[config.mk]
export PLATFORM = ihp-sg13g2
export DESIGN_NAME = trng_sample_ctrl_flat
export DESIGN_NICKNAME = d
export VERILOG_FILES = /design/src/rtl/trng_sample_ctrl_if.sv /design/src/rtl/trng_sample_ctrl.sv /design/src/flat_wrapper.sv
export SDC_FILE = /design/constraint.sdc
export NUM_CORES = 1
export LEC_CHECK = 0
export BUFFER_PORTS_ARGS = -buffer_cell sg13g2_buf_2
export CAP_MARGIN = 20
export CORE_UTILIZATION = 25
export DETAILED_ROUTE_END_ITERATION = 10
export PLACE_DENSITY = 0.44
export SETUP_SLACK_MARGIN = 0.2
export SLEW_MARGIN = 15
export SYNTH_ARGS = -nofsm -noshare
export SYNTH_HDL_FRONTEND = slang
export SYNTH_SLANG_ARGS = --single-unit
[constraint.sdc]
create_clock -name clk -period 3 [get_ports clk]
set_input_delay 0.45 -clock clk [delete_from_list [all_inputs] [get_ports clk]]
set_output_delay 0.45 -clock clk [all_outputs]
set_load 0.05 [all_outputs]
[src/rtl/trng_sample_ctrl_if.sv]
// Word delivery channel between the TRNG sample controller and its consumer.
// The controller (master) drives the packed word and its valid flag; the
// consumer (slave) answers with ready.
interface trng_sample_ctrl_if #(
    parameter int WORD_WIDTH = 32
) ();
    logic [WORD_WIDTH-1:0] data_o;
    logic                  valid_o;
    logic                  ready_i;

    modport master (
        output data_o,
        output valid_o,
        input  ready_i
    );

    modport slave (
        input  data_o,
        input  valid_o,
        output ready_i
    );
endinterface

[src/rtl/trng_sample_ctrl.sv]
// Sequencer for one ring-oscillator entropy source: gates the ring, lets it
// warm up, samples the synchronized ring output at a divided rate, packs the
// samples into words and runs a repetition-count health test that parks the
// source in a sticky failure state when the output sticks.
module trng_sample_ctrl #(
    parameter int WORD_WIDTH    = 32,
    parameter int WARMUP_CYCLES = 64,
    parameter int SAMPLE_DIV    = 8,
    parameter int REP_LIMIT     = 16
) (
    input  logic                      clk,
    input  logic                      rst,
    input  logic                      enable_i,
    input  logic                      clear_i,
    input  logic                      random_bit,
    output logic                      RO_enable,
    output logic                      busy_o,
    output logic                      health_fail_o,
    trng_sample_ctrl_if.master        bus
);

    localparam int WARM_W = (WARMUP_CYCLES > 1) ? $clog2(WARMUP_CYCLES) : 1;
    localparam int DIV_W  = (SAMPLE_DIV > 1) ? $clog2(SAMPLE_DIV) : 1;
    localparam int BIT_W  = $clog2(WORD_WIDTH);
    localparam int REP_W  = $clog2(REP_LIMIT + 1);

    localparam logic [WARM_W-1:0] WARM_LAST = WARM_W'(WARMUP_CYCLES - 1);
    localparam logic [DIV_W-1:0]  DIV_LAST  = DIV_W'(SAMPLE_DIV - 1);
    localparam logic [BIT_W-1:0]  BIT_LAST  = BIT_W'(WORD_WIDTH - 1);
    localparam logic [REP_W-1:0]  REP_MAX   = REP_W'(REP_LIMIT);

    typedef enum logic [2:0] {
        ST_IDLE,
        ST_WARMUP,
        ST_SAMPLE,
        ST_HOLD,
        ST_FAIL
    } state_t;

    state_t                state_q, state_d;
    logic [WARM_W-1:0]     warm_q, warm_d;
    logic [DIV_W-1:0]      div_q, div_d;
    logic [BIT_W-1:0]      bitc_q, bitc_d;
    logic [REP_W-1:0]      rep_q, rep_d;
    logic [WORD_WIDTH-1:0] shift_q, shift_d;
    logic [WORD_WIDTH-1:0] data_q, data_d;
    logic                  valid_q, valid_d;
    logic                  ro_q, ro_d;
    logic                  busy_q, busy_d;
    logic                  fail_q, fail_d;
    logic                  sync1_q, sync1_d;
    logic                  sync2_q, sync2_d;
    logic [REP_W-1:0]      rep_next;
    logic [WORD_WIDTH-1:0] shift_next;

    // Next-state, counter and output-register logic; the ring bit only ever
    // enters through the two synchronizer stages before it is used.
    always_comb begin
        state_d    = state_q;
        warm_d     = warm_q;
        div_d      = div_q;
        bitc_d     = bitc_q;
        rep_d      = rep_q;
        shift_d    = shift_q;
        data_d     = data_q;
        valid_d    = valid_q;
        sync1_d    = random_bit;
        sync2_d    = sync1_q;
        shift_next = {shift_q[WORD_WIDTH-2:0], sync2_q};
        if ((rep_q == '0) || (sync2_q != shift_q[0])) begin
            rep_next = REP_W'(1);
        end else begin
            rep_next = rep_q + REP_W'(1);
        end

        case (state_q)
            ST_IDLE: begin
                if (enable_i) begin
                    state_d = ST_WARMUP;
                    warm_d  = '0;
                    div_d   = '0;
                    bitc_d  = '0;
                    rep_d   = '0;
                    shift_d = '0;
                end
            end
            ST_WARMUP: begin
                if (!enable_i) begin
                    state_d = ST_IDLE;
                end else if (warm_q == WARM_LAST) begin
                    state_d = ST_SAMPLE;
                    div_d   = '0;
                end else begin
                    warm_d = warm_q + WARM_W'(1);
                end
            end
            ST_SAMPLE: begin
                if (!enable_i) begin
                    state_d = ST_IDLE;
                    shift_d = '0;
                    bitc_d  = '0;
                    div_d   = '0;
                end else if (div_q != DIV_LAST) begin
                    div_d = div_q + DIV_W'(1);
                end else begin
                    div_d   = '0;
                    rep_d   = rep_next;
                    shift_d = shift_next;
                    if (rep_next == REP_MAX) begin
                        state_d = ST_FAIL;
                        shift_d = '0;
                        bitc_d  = '0;
                        valid_d = 1'b0;
                    end else if (bitc_q == BIT_LAST) begin
                        state_d = ST_HOLD;
                        data_d  = shift_next;
                        valid_d = 1'b1;
                        bitc_d  = '0;
                    end else begin
                        bitc_d = bitc_q + BIT_W'(1);
                    end
                end
            end
            ST_HOLD: begin
                if (valid_q && bus.ready_i) begin
                    valid_d = 1'b0;
                    div_d   = '0;
                    state_d = enable_i ? ST_SAMPLE : ST_IDLE;
                end
            end
            ST_FAIL: begin
                valid_d = 1'b0;
                if (clear_i) begin
                    state_d = ST_IDLE;
                end
            end
            default: begin
                state_d = ST_IDLE;
            end
        endcase

        ro_d   = (state_d == ST_IDLE) || (state_d == ST_FAIL);
        busy_d = (state_d != ST_IDLE);
        fail_d = (state_d == ST_FAIL);
    end

    // State and datapath registers with synchronous active-high reset.
    always_ff @(posedge clk) begin
        if (rst) begin
            state_q <= ST_IDLE;
            warm_q  <= '0;
            div_q   <= '0;
            bitc_q  <= '0;
            rep_q   <= '0;
            shift_q <= '0;
            data_q  <= '0;
            valid_q <= 1'b0;
            ro_q    <= 1'b1;
            busy_q  <= 1'b0;
            fail_q  <= 1'b0;
            sync1_q <= 1'b0;
            sync2_q <= 1'b0;
        end else begin
            state_q <= state_d;
            warm_q  <= warm_d;
            div_q   <= div_d;
            bitc_q  <= bitc_d;
            rep_q   <= rep_d;
            shift_q <= shift_d;
            data_q  <= data_d;
            valid_q <= valid_d;
            ro_q    <= ro_d;
            busy_q  <= busy_d;
            fail_q  <= fail_d;
            sync1_q <= sync1_d;
            sync2_q <= sync2_d;
        end
    end

    assign bus.data_o    = data_q;
    assign bus.valid_o   = valid_q;
    assign RO_enable     = ro_q;
    assign busy_o        = busy_q;
    assign health_fail_o = fail_q;

endmodule

[src/flat_wrapper.sv]
// flat-port wrapper written by rule: the top's interface ports become plain ports
module trng_sample_ctrl_flat 
#(
    parameter int WORD_WIDTH    = 32,
    parameter int WARMUP_CYCLES = 64,
    parameter int SAMPLE_DIV    = 8,
    parameter int REP_LIMIT     = 16
)
  (clk, rst, enable_i, clear_i, random_bit, RO_enable, busy_o, health_fail_o, bus_data_o, bus_valid_o, bus_ready_i);
  trng_sample_ctrl_if #(.WORD_WIDTH(WORD_WIDTH)) bus_i ();
  input  logic clk;
  input  logic rst;
  input  logic enable_i;
  input  logic clear_i;
  input  logic random_bit;
  output logic RO_enable;
  output logic busy_o;
  output logic health_fail_o;
  output wire logic [$bits(bus_i.data_o)-1:0] bus_data_o;
  output wire logic [$bits(bus_i.valid_o)-1:0] bus_valid_o;
  input wire logic [$bits(bus_i.ready_i)-1:0] bus_ready_i;
  assign bus_data_o = bus_i.data_o;
  assign bus_valid_o = bus_i.valid_o;
  assign bus_i.ready_i = bus_ready_i;
  trng_sample_ctrl #(.WORD_WIDTH(WORD_WIDTH), .WARMUP_CYCLES(WARMUP_CYCLES), .SAMPLE_DIV(SAMPLE_DIV), .REP_LIMIT(REP_LIMIT)) u_core (.clk(clk), .rst(rst), .enable_i(enable_i), .clear_i(clear_i), .random_bit(random_bit), .RO_enable(RO_enable), .busy_o(busy_o), .health_fail_o(health_fail_o), .bus(bus_i));
endmodule
## After elaboration in Yosys (flattened, before gate mapping)

Cells that the tools add are included.

| cells by class | value |
|---|---|
| add/sub/neg operators | 4 |
| eq/ne operators | 19 |
| mux-type cells | 43 |
| bitwise operators | 2 |
| reduce and logical (&&, ||, !) cells | 17 |

Operators with widths:

| cell | count |
|---|---|
| 31-bit 2-to-1 mux | 4 |
| 31-bit one-hot mux with 2 select lines | 1 |
| 3-bit 2-to-1 mux | 15 |
| 5-bit 2-to-1 mux | 8 |
| 5-bit one-hot mux with 2 select lines | 2 |
| 6-bit 2-to-1 mux | 3 |
| 3-bit one-hot mux with 5 select lines | 1 |
| 5-bit AND reduction | 3 |
| 3-bit one-hot mux with 4 select lines | 1 |
| 6-bit one-hot mux with 2 select lines | 1 |
| 5-bit by 1-bit adder with 5-bit output, second input constant | 2 |
| 5-bit == test, second input constant | 2 |
| 2-bit inequality test, second input constant | 5 |
| 4-bit AND reduction | 2 |
| 6-bit by 1-bit adder with 6-bit output, second input constant | 1 |
| 3-bit by 2-bit == test with 1-bit output, second input constant | 2 |
| 3-bit == test, second input constant | 2 |
| 6-bit == test, second input constant | 1 |
| 3-bit zero test | 2 |
| 3-bit inequality test, second input constant | 2 |
| 3-bit nonzero test | 2 |
| 5-bit zero test | 1 |
| 1-bit 2-to-1 mux | 5 |
| 2-bit by 1-bit inequality test with 1-bit output, second input constant | 2 |
| other kinds (12) | 15 |

| storage, ports and cells | value |
|---|---|
| bits in registers | 91 |
| input port bits | 6 |
| output and inout port bits | 36 |
| logic and storage cells | 98 |

## Logic depth before layout (Yosys ltp)

Gate-level depths: netlist of the first run.

| depth | value |
|---|---|
| depth after elaboration | 10 |
| mapped depth | 8 |
| mapped depth without buffers | 5 |

## Worst setup path before layout of the first run

Ideal clock, no wire load.

| timing path | value |
|---|---|
| kind | in2reg |
| start point | in enable_i |
| end point | reg u_core.data_q[1], in the netlist u_core.bus.data_o[1] |
| setup time | 0.127 ns |
| arrival time | 1.312 ns |
| required time | 2.873 ns |
| slack | 1.560 ns |
| cell stages on the path | 6 |
| buffers on the path | 1 |
| path through | nor2b_1 > nand2_2 > nor4_2 > buf_8 > nand2_2 > a21oi_2 |

| on the way | value |
|---|---|
| word-level cells in the longest chain between the ends | 1 |

RTL lines:

| item | line | source |
|---|---|---|
| start: declaration | flat_wrapper.sv:13 | `input logic enable_i;` |
| 5-bit AND reduction (no line) | -- |  |
| end signal: assignment | trng_sample_ctrl.sv:170 | `data_q <= data_d;` |
| end: declaration | trng_sample_ctrl.sv:46 | `logic [WORD_WIDTH-1:0] data_q, data_d;` |

No other way between the ends.
A chain may end at the register's enable or synchronous reset.

## Final worst setup path of the first run

| timing path | value |
|---|---|
| start point | reg u_core.state_q[1] |
| end point | reg u_core.shift_q[13] |

| on the way | value |
|---|---|
| word-level cells in the longest chain between the ends | 3 |
| elaborated cells between the ends (all ways) | 7 |
| classes of those cells | eq/ne (3); mux (1); reduce/logical (3) |

RTL lines:

| item | line | source |
|---|---|---|
| start: declaration | trng_sample_ctrl.sv:40 | `state_t state_q, state_d;` |
| start signal: assignment | trng_sample_ctrl.sv:164 | `state_q <= state_d;` |
| 3-bit by 2-bit == test with 1-bit output or 3-bit zero test (tied branches) | trng_sample_ctrl.sv:76 | `case (state_q)` |
| 3-bit inequality test (no line) (tied with other cells) | -- |  |
| 3-bit AND reduction (no line) | -- |  |
| end signal: assignment | trng_sample_ctrl.sv:169 | `shift_q <= shift_d;` |
| end: declaration | trng_sample_ctrl.sv:45 | `logic [WORD_WIDTH-1:0] shift_q, shift_d;` |

Parallel ways exist; a longest one is shown, timed or not.

==> results of run 1 <==
## logic make-up (layout without fill, tap and decap cells)
| logic type | count (synthesis) | count (layout) | synth area share, % |
|---|---|---|---|
| mux | 1 | 1 | 0.233 |
| compound gates | 110 | 110 | 15.9 |
| xor+xnor | 1 | 1 | 0.186 |
| other cells | 1 | 90 | 0.0931 |
| simple gates | 196 | 196 | 22.4 |
| flops | 90 | 90 | 56.6 |
| buf+inv | 35 | 110 | 4.61 |
## worst max path at each step
| stage | from | end | slack [ns] | cells past startpoint |
|---|---|---|---|---|
| floorplan | enable_i | u_core.bus.data_o[1] | 1.56 | 6 |
| global route | u_core.state_q[0] | u_core.bus.data_o[11] | 0.99 | 8 |
| detailed placement | enable_i | u_core.bus.data_o[9] | 0.89 | 8 |
| finish | u_core.state_q[1] | u_core.shift_q[13] | 1.21 | 8 |
| CTS | u_core.sync2_q | u_core.bus.data_o[9] | 1.15 | 7 |
| global placement | enable_i | u_core.bus.data_o[11] | 0.89 | 8 |
## per-layer routing
metal / routed length (um) / vias up
Metal1: - / 1807
Metal3: 6190 / 27
Metal2: 7240 / 1413
Metal4: 88 / 4
Metal5: 5 / -
## placed cells by master, fill, tap and decap left out, types with 2 or more instances in the layout
cell type and count:
sg13g2_dfrbpq_1 90, sg13g2_and2_1 9, sg13g2_or2_1 4, sg13g2_a21o_1 2, sg13g2_nor3_1 8, sg13g2_nand3_1 8
sg13g2_buf_16 16, sg13g2_a21oi_1 27, sg13g2_nand2_2 31, sg13g2_nor2_1 49, sg13g2_nor4_1 2, sg13g2_nand2b_1 8
sg13g2_tiehi 90, sg13g2_nand3b_1 9, sg13g2_a221oi_1 2, sg13g2_and4_1 2, sg13g2_buf_1 38, sg13g2_a21oi_2 30
sg13g2_nand4_1 9, sg13g2_nor2b_1 10, sg13g2_a22oi_1 33, sg13g2_nand2_1 44, sg13g2_o21ai_1 16, sg13g2_inv_1 13
sg13g2_buf_2 42
## critical path: cells and delay by family (launching register included)
| kind | cells | cell delay [ns] |
|---|---|---|
| buffers and inverters | 3 | 0.58 |
| AO/OA/AOI/OAI | 1 | 0.09 |
| flip-flops | 1 | 0.25 |
| AND/OR/NAND/NOR | 4 | 0.74 |
## power by group
| part | internal (mW) | switching [mW] |
|---|---|---|
| Sequential | 1.63 | 0.00193 |
| Combinational | 0.0148 | 0.0491 |
| Clock | 0.804 | 0.380 |
| Total | 2.45 | 0.431 |
## area by class of cell
type                    instances  area share [%]
repair buffers                 80            6.87
tie cells                      90            6.83
inverters                       7           0.399
clock inverters                 6           0.342
multi-input cells             308            31.6
flip-flops and latches         90            46.1
clock buffers                  17            7.84
## metrics by stage
stage | hold WS (ns) | power [mW] | util, %
finish | 0.262 | 2.88 | 31.2
global route | 0.284 | 2.97 | 31.2
CTS | 0.266 | 2.91 | 31.2
detailed placement | 0.254 | 1.71 | 28.7
global placement | 0.252 | 1.71 | 28.7
floorplan | 0.246 | 1.69 | -
## registers in the layout, indices dropped and copies added, names as in the netlist
signal and cells:
u_core.RO_enable 1, u_core.bitc_q 5, u_core.bus.data_o 32, u_core.bus.valid_o 1, u_core.busy_o 1, u_core.div_q 3, u_core.rep_q 5, u_core.shift_q 31
u_core.state_q 3, u_core.sync1_q 1, u_core.sync2_q 1, u_core.warm_q 6
==> impl_results.md, run 1 <==
- Result of the run: finished with violations
- Violations in the final reports: fanout limit
- Cts bufs inserted: 17
- Finish-stage setup viols: 0
- Max-fanout violation count: 1
- Number of max-slew violations in the final report: 0
- Synth Register Bits: 90
- Critical Path Max Stage Delay: 0.25 ns
- Library cell with the highest instance count after synthesis: sg13g2_dfrbpq_1
- Min-Delay Path Depth: 1
- Total of buffers placed on input and output ports: just over 40
- Tap Count: 0
- Pin count of the biggest net entering global routing: 17
- Sequential fraction of the synthesis area: approximately 57%
- Syn Area/Cell: roughly 18 um^2
- Metal4 usage: 0%
- Worst-Margin Slew: 0.461 ns
- Initial standard-cell utilization of the core: 25.5%
- Worst min-delay path startpoint: u_core.sync1_q
- Total negative slack: 0 ns
- Total core area: about 0.031 mm^2
- Resize count post-CTS: 0
- Reg2reg setup slack: around 1.2 ns
- FILL cells: about 2100
- Standard cell with the maximum stage delay on the critical path: sg13g2_dfrbpq_1
- Synth area leader: sg13g2_dfrbpq_1
- Final std cell area, no fill: roughly 0.0096 mm^2
- DR iter-0 viols: roughly 140
- Endpoint arrival time on the critical path: between 1.5 and 2 ns
- Hold buffer count at cts: 0
- Post-synth top flop: sg13g2_dfrbpq_1
- Startpoint type of the worst setup path: register
- Overall routing resource usage: under 10%
- Number of max-cap violations: 0
- Clock tree from TritonCTS: done
- Via count of the first global-routing pass: between 3000 and 4000
- Headroom to the max-slew limit: about four fifths
- Netlist Area Pre-Place: slightly below 0.008 mm^2
- Fraction of final layout cells sized beyond drive strength 1: between 20% and 30%
- CP Max Fanout: 8
- Final period utilization: around three fifths
- Hold violation total from the final report: 0
- Power density cells: between 300 and 400 mW/mm^2
- Metal3 capacity usage during global routing: 7.16%
- Leak: 1350 nW
- Total iterations of the first detailed-routing run: 4
- Area fraction of the dominant cell type after synthesis: a little under three fifths
- Number of standard cells in the final layout excluding fillers: 598
- Kind of critical path: reg2reg
- First-pass GRT wire length: about 22000 um
- Clk sinks: 90
- Post-Route Skew: between 0.003 and 0.004 ns
- Busiest layer in global routing: Metal2
- Capture instance of the worst register-to-register path: u_core.shift_q[13]
- Placed Instance Area: just under 0.009 mm^2
- Layout overhead on the synthesized area: 22.6%
- Post-route DRC violation count: 0
- HPWL reported at the end of detailed placement: between 10000 and 15000 um
- Most common cell on crit path: sg13g2_buf_1
- Number of routed nets with antenna violations: 0
- Longest Clk Path Bufs: 2
- Placed cells: between 500 and 600
- Area used by multi-input combinational logic: a little over 0.003 mm^2
- Via-per-instance ratio: 5.44
- Startpoint of the most critical register-to-register path: u_core.state_q[1]
- Metal2 Resource Use GR: 10.2%
- Diode insertion count for antenna repair: 0
- Critical-path cell list: buf_1 -> nand3b_1 -> nor3_1 -> and2_1 -> buf_1 -> buf_1 -> a22oi_1 -> nor2_1
- Placement Setup Slack: between 0.8 and 0.9 ns
- Total overflow reported by the global router: 0
- Maximum clock frequency: 558 MHz
- I/O Pins: 42
- Endpoint, Worst Hold: u_core.sync2_q
- CTS H-Tree Depth: 4
- Worst EP required: approximately 3.2 ns
- Total area of sequential cells: 0.00441 mm^2
- Last weighted congestion value of the routability-driven placer: approximately 0.46
- Gate count after technology mapping: roughly 430
- Largest cells by area after synthesis: sg13g2_dfrbpq_1 (57%), sg13g2_a21oi_2 (5.6%), sg13g2_a22oi_1 (4.6%)
- Post-layout nets: 600
- Post-CTS repair timing setup buffer count: 0
- Time the worst path needs with I/O delays and setup: approximately 1.8 ns
- Total die area: roughly 0.045 mm^2
- Die X: around 210 um
- Count of standard-cell rows: 46
- Clock transition time at the flip-flop clock pins of the worst setup and hold paths: roughly 0.03 ns
- Vias after detailed routing: 3251
- Cell depth of the worst flop-to-flop path: 8
- YS warnings: 1
- CP Capture Type: register
- Routed WL per cell: 22.6 um
- Setup repair after global routing missed its margin: no
- Die span in y: around 210 um
- Distinct cells, synth: 31
- Leading post-synthesis cells by instance count: sg13g2_dfrbpq_1 (90), sg13g2_nor2_1 (49), sg13g2_nand2_1 (44)
- Clock latency on the worst-skew pair: ~0.30 ns
- Clock Root Buffer: sg13g2_buf_8
- Post-route worst setup slack: 1.21 ns
- WL final: 13500 um
- Worst min path class: reg2reg
- Worst VDD drop: ~3800 uV
- Initial antenna violation count: 0
No activity file was read; power rests on OpenSTA's default activity.
==> inputs of run 2 (changes only) <==
PLACE_DENSITY = 0.45   (was 0.44)
clock period = 1.6 ns   (was 3 ns; I/O delays follow)
==> impl_results.md, run 2 (synthesized netlist as in run 1, its figures left out) <==
- Number of flip-flops under the largest register name: 32
- Hold buffer count at cts: 0
- Vias after detailed routing: around 3400
- Initial standard-cell utilization of the core: between 20% and 30%
- Cts bufs inserted: 17
- Startpoint type of the worst setup path: register
- Top routing layer used: Metal4
- Clock tree from TritonCTS: done
- Most common library cell in the layout ignoring fill and taps: sg13g2_tiehi
- Critical path origin: u_core.shift_q[0]
- Number of max-slew violations in the final report: 0
- Cell depth of the worst flop-to-flop path: 7
- Longest Clk Path Bufs: 2
- Number of max-cap violations: 0
- Initial antenna violation count: 0
- Via-per-instance ratio: about 5.5
- Clk sinks: 90
- HPWL reported at the end of detailed placement: between 10000 and 15000 um
- Final period utilization: between 80% and 90%
- Capture instance of the worst register-to-register path: u_core.bus.data_o[28]
- Total of buffers placed on input and output ports: a little over 40
- Portion of total power attributed to the clock network: 41.0%
- Combined buffer and inverter count along the critical path: 2
- Max-fanout violation count: 1
- Total die area: about 0.045 mm^2
- Reg2reg setup slack: 0.30 ns
- Setup crit end: u_core.bus.data_o[28]
- Routed WL per cell: around 23 um
- Startpoint of the most critical register-to-register path: u_core.shift_q[0]
- Violations in the final reports: fanout limit
- Total core area: 0.0306 mm^2
- PnR Total Power: approximately 5.4 mW
- First-pass GRT wire length: 22500 um
- CP Max Fanout: 8
- Maximum clock frequency: about 770 MHz
- Most used cells in the layout excluding fill and tap cells: sg13g2_tiehi (90), sg13g2_dfrbpq_1 (88), sg13g2_nor2_1 (49)
- Power density cells: between 500 and 600 mW/mm^2
- Last weighted congestion value of the routability-driven placer: 0.467
- Worst-Margin Slew: 0.241 ns
- Overall routing resource usage: approximately 4.4%
- Worst EP required: 1.78 ns
- Post-route DRC violation count: 0
- Critical-path cell list: xnor2_1 -> and4_2 -> nor4_2 -> buf_8 -> buf_4 -> nand2_1 -> a21oi_1
- Metal4 routed WL: ~180 um
- Count of standard-cell rows: 46
- I/O Pins: 42
- Cell internal pwr: around 4.6 mW
- Die span in y: about 210 um
- DR iter-0 viols: 177
- Total negative slack: 0 ns
- Total iterations of the first detailed-routing run: 5
- Diode insertion count for antenna repair: 0
- Logic depth of the worst setup path including buffers: 7
- Endpoint arrival time on the critical path: between 1 and 1.5 ns
- Fraction of final layout cells sized beyond drive strength 1: a little under a quarter
- Total overflow reported by the global router: 0
- Via count of the first global-routing pass: between 3000 and 4000
- Standard cell with the maximum stage delay on the critical path: sg13g2_dfrbpq_1
- FILL cells: between 2000 and 2500
- Number of routed nets with antenna violations: 0
- Layout Utilization: about a third
- Leak: between 1000 and 1500 nW
- Combinational share of power: around 2.4%
- Time the worst path needs with I/O delays and setup: around 1.3 ns
- Finish-stage setup viols: 0
- Switching portion of total power: between 10% and 20%
- Layout overhead on the synthesized area: 26.8%
- Routed length on Metal3: 6040 um
- Clock transition time at the flip-flop clock pins of the worst setup and hold paths: around 0.030 ns
- CP Capture Type: register
- Pin count of the biggest net entering global routing: 17
- WL final: ~14000 um
- Post-Route Skew: ~0.013 ns
- Worst min path class: in2reg
- CTS H-Tree Depth: 4
- Die X: about 210 um
- Clock Root Buffer: sg13g2_buf_8
- Result of the run: finished with violations
- Headroom to the max-slew limit: approximately nine tenths
- Critical Path Max Stage Delay: ~0.21 ns
- Wire length the detailed router placed on Metal2: 7970 um
- Tap Count: 0
- Worst VDD drop: 7190 uV
- Clock latency on the worst-skew pair: roughly 0.3 ns
- Kind of cell adding the most delay to the critical path: simple AND/OR/NAND/NOR gates
- Hold violation total from the final report: 0
- Setup repair after global routing missed its margin: yes
- Kind of critical path: reg2reg
- Switch Pwr: between 800 and 900 uW
- Sequential share of power: 56.6%
- Post-layout nets: a little over 600
run 2: layer usage:
layer	global-route usage [%]	vias up
Metal5	0	-
Metal4	0	0
Metal1	-	1845
Metal2	11.0	1535
Metal3	6.93	38
run 2: timing repair:
action / in CTS / in global routing
gates cloned: 0 / 0
setup buffers: 3 / 7
pin swaps: 4 / 7
hold endpoints to repair: 0 / 0
gates resized for setup: 3 / 13
setup endpoints to repair: 37 / 59
run 2: worst min path at each step:
stage                   startpoint              to  slack, ns  depth (start not counted)
floorplan           u_core.sync1_q  u_core.sync2_q       0.25                          1
global placement    u_core.sync1_q  u_core.sync2_q       0.25                          1
detailed placement  u_core.sync1_q  u_core.sync2_q       0.26                          1
CTS                     random_bit  u_core.sync1_q       0.09                          2
global route            random_bit  u_core.sync1_q       0.06                          2
finish                  random_bit  u_core.sync1_q        0.1                          2
run 2: power by group through the flow:
stage	combinational [mW]	sequential [mW]	clock, mW
after floorplan	0.0766	3.09	0
after global placement	0.123	3.09	0
after detailed placement	0.124	3.09	0
after CTS	0.125	3.06	2.27
after global routing	0.146	3.05	2.37
final	0.130	3.06	2.22
run 2: through the flow:
stage | instances | worst slack [ns] | hold slack (ns) | cell area, um^2
2_1_floorplan | 523 | 0.237 | 0.246 | 8440
3_3_place_gp | 586 | 0.117 | 0.255 | 8960
3_5_place_dp | 586 | 0.118 | 0.256 | 8960
4_1_cts | 612 | 0.204 | 0.0874 | 9770
5_1_grt | 619 | 0.183 | 0.0569 | 9880
6_report | 619 | 0.299 | 0.0968 | 9880
run 2: worst reg2reg max path, stage delays in order (launching register included):
cell	delay, ns
sg13g2_dfrbpq_1	0.21
sg13g2_xnor2_1	0.18
sg13g2_and4_2	0.17
sg13g2_nor4_2	0.19
sg13g2_buf_8	0.14
sg13g2_buf_4	0.13
sg13g2_nand2_1	0.09
sg13g2_a21oi_1	0.07
run 2: final cells by class:
class                   instances  area, um^2  area share [%]
inverters                       7        38.1           0.385
clock inverters                 6        32.7           0.330
multi-input cells             308        3050            30.9
repair buffers                101         945            9.56
clock buffers                  17         749            7.58
tie cells                      90         653            6.61
flip-flops and latches         90        4410            44.6
